--- config.mk ---
export PLATFORM = asap7
export DESIGN_NAME = axi_line_return_buffer
export DESIGN_NICKNAME = d
export VERILOG_FILES = /design/src/rtl/axi_pkg.sv /design/src/rtl/line_req_fifo.sv /design/src/rtl/axi_line_return_buffer.sv
export SDC_FILE = /design/constraint.sdc
export NUM_CORES = 1
export LEC_CHECK = 0
export BUFFER_PORTS_ARGS = -buffer_cell BUFx2_ASAP7_75t_R
export CORE_UTILIZATION = 60
export CORNER = TC
export DETAILED_ROUTE_END_ITERATION = 12
export PLACE_DENSITY = 0.87
export SLEW_MARGIN = 0
export SYNTH_ARGS = -nofsm -noshare
export SYNTH_HDL_FRONTEND = slang
export SYNTH_HIERARCHICAL = 1
export SYNTH_MINIMUM_KEEP_SIZE = 0
export SYNTH_SLANG_ARGS = --single-unit
--- constraint.sdc ---
# times in ps, capacitances in fF
create_clock -name clk -period 790 [get_ports clk]
set_clock_uncertainty 10 [all_clocks]
set_input_delay 237 -clock clk [delete_from_list [all_inputs] [get_ports clk]]
set_output_delay 237 -clock clk [all_outputs]
set_load 2 [all_outputs]
--- src/rtl/axi_pkg.sv ---
`default_nettype none
// ============================================================================
// Module      : axi_pkg
// Description : AXI response codes, line-fill FSM encoding and the word-index
//               helper shared by the line return buffer.
// Revision    : 1.0 - initial release
// ============================================================================
package axi_pkg;

    localparam logic [1:0] RESP_OKAY   = 2'b00;
    localparam logic [1:0] RESP_EXOKAY = 2'b01;
    localparam logic [1:0] RESP_SLVERR = 2'b10;
    localparam logic [1:0] RESP_DECERR = 2'b11;

    typedef enum logic [1:0] {
        ST_IDLE  = 2'd0,
        ST_FILL  = 2'd1,
        ST_DRAIN = 2'd2
    } fill_state_t;

    // Wrap-burst word position: start word plus beat number, modulo words per line.
    function automatic int unsigned line_word_idx(input int unsigned start,
                                                  input int unsigned beat,
                                                  input int unsigned offset_width);
        return (start + beat) & ((32'd1 << offset_width) - 32'd1);
    endfunction

endpackage
`default_nettype wire

--- src/rtl/line_req_fifo.sv ---
`default_nettype none
// ============================================================================
// Module      : line_req_fifo
// Description : Small synchronous FIFO holding the first-word index of each
//               outstanding line request.
// Revision    : 1.0 - initial release
// ============================================================================
module line_req_fifo #(
    parameter int WIDTH = 2,
    parameter int DEPTH = 2
) (
    input  logic             clk,
    input  logic             rst,
    input  logic             i_push,
    input  logic [WIDTH-1:0] i_push_data,
    input  logic             i_pop,
    output logic [WIDTH-1:0] o_head,
    output logic             o_full,
    output logic             o_empty
);

    localparam int c_PTR_W = (DEPTH > 1) ? $clog2(DEPTH) : 1;
    localparam int c_CNT_W = $clog2(DEPTH + 1);

    logic [WIDTH-1:0]   r_mem [DEPTH];
    logic [c_PTR_W-1:0] r_wr_ptr;
    logic [c_PTR_W-1:0] r_rd_ptr;
    logic [c_CNT_W-1:0] r_count;

    logic w_push;
    logic w_pop;

    assign o_full  = (r_count == c_CNT_W'(DEPTH));
    assign o_empty = (r_count == '0);
    assign o_head  = r_mem[r_rd_ptr];
    assign w_push  = i_push && !o_full;
    assign w_pop   = i_pop && !o_empty;

    always_ff @(posedge clk) begin
        if (rst) begin
            r_wr_ptr <= '0;
            r_rd_ptr <= '0;
            r_count  <= '0;
        end else begin
            if (w_push) begin
                r_mem[r_wr_ptr] <= i_push_data;
                r_wr_ptr <= (r_wr_ptr == c_PTR_W'(DEPTH - 1)) ? '0 : r_wr_ptr + c_PTR_W'(1);
            end
            if (w_pop) begin
                r_rd_ptr <= (r_rd_ptr == c_PTR_W'(DEPTH - 1)) ? '0 : r_rd_ptr + c_PTR_W'(1);
            end
            case ({w_push, w_pop})
                2'b10:   r_count <= r_count + c_CNT_W'(1);
                2'b01:   r_count <= r_count - c_CNT_W'(1);
                default: r_count <= r_count;
            endcase
        end
    end

endmodule
`default_nettype wire

--- src/rtl/axi_line_return_buffer.sv ---
`default_nettype none
// ============================================================================
// Module      : axi_line_return_buffer
// Description : Assembles AXI R beats (wrap, critical word first) into cache
//               lines, forwards the critical word and queues finished lines.
// Revision    : 1.0 - initial release
// ============================================================================
module axi_line_return_buffer
    import axi_pkg::*;
#(
    parameter int OFFSET_WIDTH = 2,
    parameter int DATA_WIDTH   = 32,
    parameter int NUM_ENTRIES  = 2
) (
    input  logic                                    clk,
    input  logic                                    rst,
    input  logic                                    req_valid,
    output logic                                    req_ready,
    input  logic [OFFSET_WIDTH-1:0]                 req_word,
    input  logic                                    rvalid,
    output logic                                    rready,
    input  logic [DATA_WIDTH-1:0]                   rdata,
    input  logic [1:0]                              rresp,
    input  logic                                    rlast,
    output logic                                    crit_valid,
    output logic [DATA_WIDTH-1:0]                   crit_data,
    output logic                                    line_valid,
    input  logic                                    line_ready,
    output logic [(1<<OFFSET_WIDTH)*DATA_WIDTH-1:0] line_data,
    output logic                                    line_err
);

    localparam int c_WORDS = 1 << OFFSET_WIDTH;
    localparam int c_PTR_W = $clog2(NUM_ENTRIES);
    localparam int c_CNT_W = $clog2(NUM_ENTRIES + 1);

    fill_state_t                          r_state;
    logic [c_PTR_W-1:0]                   r_wr_ptr;
    logic [c_PTR_W-1:0]                   r_rd_ptr;
    logic [c_CNT_W-1:0]                   r_outstanding;
    logic [OFFSET_WIDTH-1:0]              r_start;
    logic [OFFSET_WIDTH-1:0]              r_beat;
    logic                                 r_err;
    logic [NUM_ENTRIES-1:0]               r_slot_full;
    logic [NUM_ENTRIES-1:0]               r_slot_err;
    logic [c_WORDS-1:0][DATA_WIDTH-1:0]   r_slot_data [NUM_ENTRIES];
    logic                                 r_crit_valid;
    logic [DATA_WIDTH-1:0]                r_crit_data;

    logic                    w_req_push;
    logic                    w_line_pop;
    logic                    w_beat_acc;
    logic                    w_last_beat;
    logic                    w_err_next;
    logic                    w_complete;
    logic                    w_fifo_full;
    logic                    w_fifo_empty;
    logic [OFFSET_WIDTH-1:0] w_fifo_head;
    logic [OFFSET_WIDTH-1:0] w_word_idx;

    assign req_ready   = (r_outstanding < c_CNT_W'(NUM_ENTRIES)) && !w_fifo_full;
    assign rready      = (r_state == ST_FILL) || (r_state == ST_DRAIN);
    assign w_req_push  = req_valid && req_ready;
    assign w_beat_acc  = rvalid && rready;
    assign line_valid  = r_slot_full[r_rd_ptr];
    assign line_data   = r_slot_data[r_rd_ptr];
    assign line_err    = r_slot_err[r_rd_ptr];
    assign w_line_pop  = line_valid && line_ready;
    assign crit_valid  = r_crit_valid;
    assign crit_data   = r_crit_data;

    assign w_last_beat = &r_beat;
    assign w_err_next  = r_err || (rresp != RESP_OKAY);
    assign w_complete  = (r_state == ST_FILL) && w_beat_acc && (rlast || w_last_beat);
    assign w_word_idx  = OFFSET_WIDTH'(line_word_idx(32'(r_start), 32'(r_beat),
                                                     32'(OFFSET_WIDTH)));

    line_req_fifo #(
        .WIDTH (OFFSET_WIDTH),
        .DEPTH (NUM_ENTRIES)
    ) u_req_fifo (
        .clk         (clk),
        .rst         (rst),
        .i_push      (w_req_push),
        .i_push_data (req_word),
        .i_pop       (w_complete),
        .o_head      (w_fifo_head),
        .o_full      (w_fifo_full),
        .o_empty     (w_fifo_empty)
    );

    always_ff @(posedge clk) begin
        if (rst) begin
            r_outstanding <= '0;
        end else begin
            case ({w_req_push, w_line_pop})
                2'b10:   r_outstanding <= r_outstanding + c_CNT_W'(1);
                2'b01:   r_outstanding <= r_outstanding - c_CNT_W'(1);
                default: r_outstanding <= r_outstanding;
            endcase
        end
    end

    // The slot being filled is never full, so a pop at rd_ptr cannot collide with it.
    always_ff @(posedge clk) begin
        if (rst) begin
            r_state      <= ST_IDLE;
            r_wr_ptr     <= '0;
            r_rd_ptr     <= '0;
            r_start      <= '0;
            r_beat       <= '0;
            r_err        <= 1'b0;
            r_slot_full  <= '0;
            r_slot_err   <= '0;
            r_crit_valid <= 1'b0;
            r_crit_data  <= '0;
            for (int i = 0; i < NUM_ENTRIES; i++) begin
                r_slot_data[i] <= '0;
            end
        end else begin
            r_crit_valid <= 1'b0;

            if (w_line_pop) begin
                r_slot_full[r_rd_ptr] <= 1'b0;
                r_slot_err[r_rd_ptr]  <= 1'b0;
                r_slot_data[r_rd_ptr] <= '0;
                r_rd_ptr              <= r_rd_ptr + c_PTR_W'(1);
            end

            case (r_state)
                ST_IDLE: begin
                    if (!w_fifo_empty && !r_slot_full[r_wr_ptr]) begin
                        r_state               <= ST_FILL;
                        r_start               <= w_fifo_head;
                        r_beat                <= '0;
                        r_err                 <= 1'b0;
                        r_slot_data[r_wr_ptr] <= '0;
                        r_slot_err[r_wr_ptr]  <= 1'b0;
                    end
                end
                ST_FILL: begin
                    if (w_beat_acc) begin
                        r_slot_data[r_wr_ptr][w_word_idx] <= rdata;
                        r_beat <= r_beat + OFFSET_WIDTH'(1);
                        r_err  <= w_err_next;
                        if (r_beat == '0) begin
                            r_crit_data  <= rdata;
                            r_crit_valid <= 1'b1;
                        end
                        // rlast on any beat but the last, or missing on the last, is a count error.
                        if (w_complete) begin
                            r_slot_full[r_wr_ptr] <= 1'b1;
                            r_slot_err[r_wr_ptr]  <= w_err_next || (rlast != w_last_beat);
                            r_wr_ptr              <= r_wr_ptr + c_PTR_W'(1);
                            r_state               <= (w_last_beat && !rlast) ? ST_DRAIN : ST_IDLE;
                        end
                    end
                end
                ST_DRAIN: begin
                    if (w_beat_acc && rlast) begin
                        r_state <= ST_IDLE;
                    end
                end
                default: r_state <= ST_IDLE;
            endcase
        end
    end

endmodule
`default_nettype wire
==> flow_metrics.tcl, run 1 <==
set metrics [dict create \
    outcome "completed" \
    wl_m2_um 1290 \
    cp.arrival_ps 432 \
    syn-num-nets 1511 \
    cts_buffers 37 \
    clockBufferDepth 3 \
    critPathCaptureType "primary output" \
    grt_setup_unrepaired "false" \
    r2r_cells 6 \
    ir_drop_mv 1.92 \
    maxUsedRoutingLayer "M6" \
    die_y_um 19.9 \
    synthCells 1469 \
    rrSetupSlack_ps 309 \
    ys_types 34 \
    syn_avg_cell_area_sq_um 0.130 \
    area_growth_pct 9.60 \
    criticalPathCategory "reg -> out" \
    vias 14186 \
    cts.clk_slew.worst_paths_ps 16 \
    seq_power_share 0.494 \
    final_cell_mix "312 x DFFHQNx1, 311 x INVx1, 258 x AO32x1" \
    holdWs_ps 48.9 \
    first_iter_violations 480 \
    crit_family "flip-flops" \
    worst_pin_slew_ps 227 \
    intPower_mw 0.789 \
    synth_comb_area_leader "compound AO/OA/AOI/OAI gates" \
    p_sw_frac 0.255 \
    tns_ps 0 \
    crit_fanout 116 \
    nets 1641 \
    cts_hold_buf 0 \
    synthSimpleGateAreaFrac 0.113 \
    hold_path_class "reg -> reg" \
    track_usage 0.124 \
    cts-root-buf "BUFx4" \
    max-cap-violations 0 \
    hpwl_um 2640 \
    die_w_um 19.9 \
    regToRegEndpoint "r_slot_data[1][38]" \
    cp.required_ps 543 \
    clock_sink_count 314 \
    design.die.area_sq_um 395 \
    wl_per_cell_um 2.37 \
    cts_setup_buffers 0 \
    core_area_sq_um 313 \
    drive_gt1_frac 0.309 \
    cts_max_level 2 \
    clkLatencyLatePin_ps 94 \
    grt_first_pass_wirelength_um 6340 \
    setup_viol 0 \
    yosys_warnings 33 \
    synth-xor-area-share 0.00944 \
    synth_compound_area_frac 0.272 \
    drv_slew 0 \
    num_antenna_cells 0 \
    routed_wl_um 4140 \
    portBuffers 206 \
    final.min_clock_period_ps 679 \
    slowest_delay_ps 127 \
    p_sw_mw 0.270 \
    hold_violations 0 \
    p_clk_frac 0.344 \
    power_leakage_nw 206 \
    syn_area_sq_um 192 \
    combPwrFrac 0.162 \
    slowest_stage "DFFHQNx3" \
    r2r_start "r_wr_ptr" \
    m4WireLength_um 649 \
    ant_nets 0 \
    path_buf_inv 2 \
    via_per_inst 8.11 \
    fin_area_sq_um 210 \
    synthAdderAreaFrac 0 \
    power_mw 1.06 \
    rows 65 \
    holdPathStages 1 \
    hp-start "r_err" \
    synth.ff_latch_count 314 \
    ys_seq_area_frac 0.478 \
    final_common_cell "DFFHQNx1" \
    crit_chain "BUFx24 > NAND2x1 > OA21x2 > BUFx2" \
    gp_congestion 0.556 \
    critPathLaunchType "register" \
    fin_crit_sh 0.860 \
    grt_pass1_vias 12771 \
    cts_resized 0 \
    cp.depth 4 \
    placed_cell_area_sq_um 201 \
    hold-path-endpoint "r_err" \
    clock.fmax_mhz 1470 \
    gr-total-overflow 0 \
    grt_max_degree 129 \
    route.m3.wl_um 2060 \
    first_pass_iters 6 \
    power_density_mw_per_mm2 5040 \
    drc 0 \
    io_pins 207 \
    slew_headroom 0.289 \
    start_util 0.613 \
    cts_tree "built" \
]
## power by group through the flow
stage               registers [mW]  logic, mW  clock network (mW)
floorplan                    0.535      0.141                   0
detailed placement           0.538      0.170                   0
global placement             0.537      0.169                   0
finish                       0.522      0.172               0.364
CTS                          0.523      0.171               0.363
global route                 0.523      0.179               0.380
## synthesized netlist by cell type
cell      count  area [sq um]
DFFHQNx1    314          91.6
INVx1       311          13.6
AO32x1      258          30.1
NAND2x1     176          15.4
OA21x2      142          14.5
BUFx2        89          6.49
OA211x2      38          4.43
BUFx3        19          1.66
AND3x1       18          1.57
BUFx6f       15          2.19
AND2x2       14          1.22
NOR2x1       13          1.14
AO21x1       10         0.875
AO21x2        7         0.714
OR3x1         7         0.612
OR2x2         5         0.437
XNOR2x2       5         0.802
AOI21x1       4         0.467
XOR2x2        3         0.481
AND5x1        2         0.233
AND5x2        2         0.583
AO211x2       2         0.467
AOI22x1       2         0.292
OR4x2         2         0.233
XOR2x1        2         0.350
AO221x1       1         0.146
AOI211x1      1         0.175
BUFx8         1         0.175
INVx2         1        0.0583
INVx3         1        0.0729
INVx4         1        0.0875
OR2x6         1         0.175
OR4x1         1         0.102
XNOR2x1       1         0.175
## state kept, by name, summed over array words and instances (netlist names), 2 cells and up, named ones only
register,count
u_req_fifo/r_count,2
crit_data,32
r_slot_full,2
r_slot_data,256
r_beat,2
r_slot_err,2
r_outstanding,2
r_start,2
u_req_fifo/r_mem,4
r_state,2
## final cells by class
class | instances | area [sq um]
fillers | 1508 | 103
multi-input cells | 717 | 75.7
clock buffers | 60 | 8.79
flip-flops and latches | 314 | 91.6
repair buffers | 215 | 16.3
well taps | 130 | 3.79
inverters | 314 | 13.8
## metrics by stage
stage	setup WS, ps	cells	util
4_1_cts	150	1750	0.671
2_1_floorplan	356	1469	-
6_report	111	1750	0.671
5_1_grt	102	1750	0.671
3_3_place_gp	168	1690	0.643
3_5_place_dp	165	1690	0.643
## worst max-delay path by stage
stage / startpoint / endpoint
6_report: register / line_data[104]
5_1_grt: register / line_data[69]
4_1_cts: register / line_data[68]
3_5_place_dp: rst / r_slot_data[1][98]
3_3_place_gp: rst / r_slot_data[1][117]
2_1_floorplan: rvalid / crit_data[27]
## metal layers
layer  track usage  vias up
M7               0        -
M6               0        0
M5          0.0280        2
M4          0.0382      169
M3           0.263     1190
M2           0.273     7512
M1               -     5313
## logic make-up (layout without fill, tap and decap cells)
| kind of cell | after synthesis | count (layout) |
|---|---|---|
| AOI/OAI and AO/OA | 465 | 465 |
| xor gates and xnor gates | 11 | 11 |
| buffers and inverters | 438 | 589 |
| DFF | 314 | 314 |
| and+or+nand+nor | 241 | 241 |
(Power assumes the default switching activity.)
==> inputs of run 2 (changes only) <==
BUFFER_PORTS_ARGS = -buffer_cell BUFx4_ASAP7_75t_R   (was -buffer_cell BUFx2_ASAP7_75t_R)
==> run 2 against run 1 <==
  * Fmax rose by 2.1%
  * Clock power rose by 4%
  * Combinational power rose by 7%
  * Setup slack improved by 14 ps
  * Power rose by 2.9%
  * Global-route usage rose by 0.13 points
  * Via count rose by 0.45%
  * Hold slack improved by 1.5 ps
  * Register-to-register slack got worse by 29 ps
  * Final area rose by 3.0%
  * Sequential share of layout area fell by 1.3 points
  * Largest cell class unchanged
==> flow_metrics.tcl, run 2 (synthesized netlist as in run 1, its figures left out) <==
set metrics [dict create \
    cts.clk_slew.worst_paths_ps 16 \
    grt_first_pass_wirelength_um 6410 \
    hold_violations 0 \
    setup_viol 0 \
    slowest_delay_ps 124 \
    worst_pin_slew_ps 273 \
    slew_headroom 0.146 \
    start_util 0.613 \
    power_density_mw_per_mm2 5030 \
    cts-root-buf "BUFx4" \
    nets 1640 \
    cts_hold_buf 0 \
    cp.required_ps 543 \
    slowest_stage "DFFHQNx3" \
    tns_ps 0 \
    placed_cell_area_sq_um 207 \
    ir_drop_mv 1.48 \
    clkLatencyLatePin_ps 96 \
    cts_tree "built" \
    wl_per_cell_um 2.38 \
    grt_max_degree 129 \
    die_w_um 19.9 \
    cts_max_level 2 \
    fill_cells 1546 \
    ant_nets 0 \
    first_pass_iters 6 \
    critPathLaunchType "register" \
    hpwl_um 2660 \
    fin_crit_sh 0.842 \
    track_usage 0.125 \
    via_per_inst 8.12 \
    drive_gt1_frac 0.311 \
    drc 0 \
    area_growth_pct 12.9 \
    final.min_clock_period_ps 666 \
    grt_pass1_vias 12801 \
    rows 65 \
    max-cap-violations 0 \
    multi_input_area_sq_um 75.7 \
    vias 14250 \
    power_leakage_nw 223 \
    gr-total-overflow 0 \
    crit_fanout 70 \
    routed_wl_um 4180 \
    top_register "r_slot_data" \
    holdWs_ps 50.4 \
    largest_reg_flops 256 \
    outcome "completed" \
    final_cell_mix "312 x DFFHQNx1, 311 x INVx1, 258 x AO32x1" \
    clockBufferDepth 3 \
    cp.arrival_ps 419 \
    clock_sink_count 314 \
    critPathCaptureType "primary output" \
    cts_buffers 37 \
    criticalPathCategory "reg -> out" \
    die_y_um 19.9 \
    gp_congestion 0.554 \
    portBuffers 206 \
    hold_path_class "reg -> reg" \
    dp.cells 1689 \
    first_iter_violations 514 \
    regArea_sq_um 91.6 \
    clock.fmax_mhz 1500 \
    design.die.area_sq_um 395 \
    drv_slew 0 \
    cts_resized 0 \
    crit_chain "BUFx6f > NAND2x1 > OA21x2 > BUFx4" \
    core_area_sq_um 313 \
    grt_setup_unrepaired "false" \
    cts_setup_buffers 0 \
    num_antenna_cells 0 \
    final_common_cell "DFFHQNx1" \
    fin_area_sq_um 216 \
    io_pins 207 \
    final_cells 1755 \
]
==> run 2: final cells by class <==
cell class                      count  area share
Multi-Input combinational cell    717       0.350
Clock buffer                       61      0.0416
Sequential cell                   314       0.424
Timing Repair Buffer              214       0.102
Clock inverter                      5     0.00189
Tap cell                          130      0.0175
Inverter                          314      0.0639
==> run 2: worst max-delay path: cells and delay by family (launching register included) <==
kind | cells | cell delay, ps
buf+inv | 2 | 92
compound gates | 1 | 26
simple gates | 1 | 30
flops | 1 | 124
==> run 2: routing by layer <==
layer	vias up	track usage	routed length (um)
M6	0	0	0
M1	5317	-	-
M4	170	0.0359	653
M5	2	0.0252	142
M3	1205	0.262	2050
M7	-	0	0
M2	7556	0.285	1330
==> run 2: worst paths after layout <==
kind	from	to	slack, ps	cells after the start
hold / removal	r_err	r_err	50	1
setup reg to reg	r_wr_ptr	r_slot_data[1][37]	280	5
setup / recovery	register	line_data[68]	124	4
hold reg to reg	r_err	r_err	50	1
==> run 2: power breakdown <==
part	total [mW]	switching, mW	internal [mW]
Sequential	0.524	0.0177	0.506
Combinational	0.184	0.0943	0.0898
Clock	0.380	0.167	0.213
==> run 2: per-stage QoR <==
step,util,power [mW],worst slack (ps)
final,0.691,1.09,124
after global routing,0.691,1.11,117
after CTS,0.691,1.09,133
after detailed placement,0.661,0.723,219
after global placement,0.661,0.721,220
after floorplan,-,0.675,356
==> inputs of run 3 (changes only) <==
ABC_AREA = 1   (was default)
CORE_UTILIZATION = 59   (was 60)
PLACE_DENSITY = 0.85   (was 0.87)
clock period = 620 ps   (was 790 ps; I/O delays follow)
==> run 3 against run 2 <==
  * Cell count grew 17%
  * Synthesized cell count grew 17%
  * Critical path depth stayed put
  * Non-clock buffer count up 16
  * Wire length up 7.3%
  * Critical path type unchanged
  * Largest power group unchanged
  * Count of clock-buffer cells in the layout did not move
  * Global-route usage decreased by 0.62 points
  * First-iteration DRC count is 54% lower
  * Via count up 3.4%
==> flow_metrics.tcl, run 3 <==
set metrics [dict create \
    outcome "completed" \
    clock_sink_count 314 \
    m4WireLength_um 508 \
    wl_m2_um 1690 \
    pre_cts_ws_ps 94.3 \
    power_density_mw_per_mm2 5850 \
    critPathLaunchType "register" \
    ys_seq_area_frac 0.417 \
    hp-start "r_slot_data[0][57]" \
    grt_setup_unrepaired "false" \
    hold_path_class "reg -> reg" \
    routed_wl_um 4490 \
    core_area_sq_um 369 \
    cp.arrival_ps 380 \
    ir_drop_mv 1.86 \
    clkLatencyLatePin_ps 96 \
    cts.clk_slew.worst_paths_ps 16 \
    synthArstFlopShare 0 \
    slew_headroom 0.0354 \
    synth_ff_type "DFFHQNx1" \
    design.die.area_sq_um 453 \
    synthCells 1722 \
    hold_violations 0 \
    synth.ff_latch_count 314 \
    die_y_um 21.3 \
    tns_ps 0 \
    syn-num-nets 1764 \
    top_register "r_slot_data" \
    synth_top_area_share 0.417 \
    grt_pass1_vias 13909 \
    max-cap-violations 0 \
    cts_max_level 2 \
    nets 1922 \
    critPathCaptureType "primary output" \
    drv_slew 0 \
    synth_common_cells "314 x DFFHQNx1, 274 x OAI21x1, 207 x NAND2x1, 188 x INVx1, 153 x NOR2x1" \
    rows 71 \
    ant_nets 0 \
    slowest_stage "DFFHQNx3" \
    cts_hold_buf 0 \
    power_mw 1.44 \
    vias 14736 \
    criticalPathCategory "reg -> out" \
    syn_area_sq_um 219 \
    hpwl_um 3160 \
    area_growth_pct 12.1 \
    wl_per_cell_um 2.19 \
    worst_pin_slew_ps 309 \
    cp.required_ps 424 \
    final_cell_mix "312 x DFFHQNx1, 274 x OAI21x1, 211 x BUFx4" \
    maxUsedRoutingLayer "M6" \
    first_pass_iters 4 \
    syn_avg_cell_area_sq_um 0.127 \
    die_w_um 21.3 \
    fin_crit_sh 0.929 \
    io_pins 207 \
    final_common_cell "DFFHQNx1" \
    synth.area.top_cells "DFFHQNx1 42%, OAI21x1 15%, NAND2x1 8.3%, NOR2x1 6.1%, AO21x1 5.6%" \
    crit_fanout 71 \
    drc 0 \
    ys_types 33 \
    synth_most_common_cell "DFFHQNx1" \
    largest_reg_flops 256 \
    num_antenna_cells 0 \
    clock.fmax_mhz 1740 \
    grt_first_pass_wirelength_um 7040 \
    power_leakage_nw 267 \
    setup_viol 0 \
    gr-total-overflow 0 \
    clockBufferDepth 3 \
    portBuffers 206 \
    route.m3.wl_um 2160 \
    r2r_start "r_wr_ptr" \
    setup_slack_ps 44.3 \
    cts_tree "built" \
    slowest_delay_ps 109 \
    cts_buffers 37 \
    fill_cells 1943 \
    final.min_clock_period_ps 576 \
    cts-root-buf "BUFx4" \
    track_usage 0.119 \
    via_per_inst 7.20 \
    start_util 0.595 \
    grt_max_degree 72 \
    gp_congestion 0.558 \
    yosysTopAreaCell "DFFHQNx1" \
    yosys_warnings 33 \
    drive_gt1_frac 0.311 \
    first_iter_violations 237 \
    crit_chain "BUFx10 > NOR2x1 > AO21x1 > BUFx4" \
]
## run 3: cell count changes in the layout (fill, tap and decap cells not counted), sizes merged, moves of 37 or more
cell and change:
AND2 +60, AO21 +124, AO32 -257, INV -124
NAND2 +37, NOR2 +147, OA21 -75, OAI21 +274
OR2 +119
## run 3: cell families after synthesis
kind of cell | count (synthesis) | share of synthesized area
buf+inv | 304 | 0.0873
flops | 314 | 0.417
xor+xnor | 8 | 0.00585
simple gates | 592 | 0.244
compound gates | 504 | 0.246
## run 3: worst paths after layout
path | endpoint | slack [ps] | cells after the start
max | line_data[60] | 44 | 4
max reg2reg | r_slot_data[1][74] | 166 | 5
min | r_slot_data[0][57] | 41 | 1
min reg2reg | r_slot_data[0][57] | 41 | 1
## run 3: stage by stage
step | util | hold slack, ps | cell area (sq um) | std cells
global route | 0.667 | 42.1 | 246 | 2046
global placement | 0.642 | 41.0 | 236 | 1982
floorplan | - | 40.1 | 219 | 1722
CTS | 0.667 | 41.6 | 246 | 2045
detailed placement | 0.642 | 41.5 | 236 | 1982
finish | 0.667 | 40.9 | 246 | 2046
## run 3: area by class of cell
type	count	area [sq um]	area share
clock inverter	2	0.146	0.000593
multi-input combinational	1104	109	0.442
tap	142	4.14	0.0168
sequential	314	91.6	0.373
inverter	193	8.63	0.0351
clock buffer	61	9.03	0.0367
timing repair buffer	230	23.6	0.0960
## run 3: where the power goes
group / total [mW] / internal [mW] / switching, mW
logic: 0.274 / 0.111 / 0.163
registers: 0.685 / 0.659 / 0.0262
clock network: 0.479 / 0.269 / 0.210
## run 3: repair_timing
item	CTS	global route
resized for setup	0	0
setup buffers	0	1
endpoints found under the setup margin	0	8
## run 3: metal layers
metal	global-route usage	vias up
M6	0	0
M1	-	5735
M7	0	-
M5	0.0236	2
M4	0.0292	166
M3	0.242	834
M2	0.286	7999
## run 3: critical path: cells and delay by family, from the launching register on
| kind | cells | cell delay, ps |
|---|---|---|
| buffers and inverters | 2 | 86 |
| and+or+nand+nor | 1 | 23 |
| DFF | 1 | 109 |
| AOI/OAI and AO/OA | 1 | 27 |
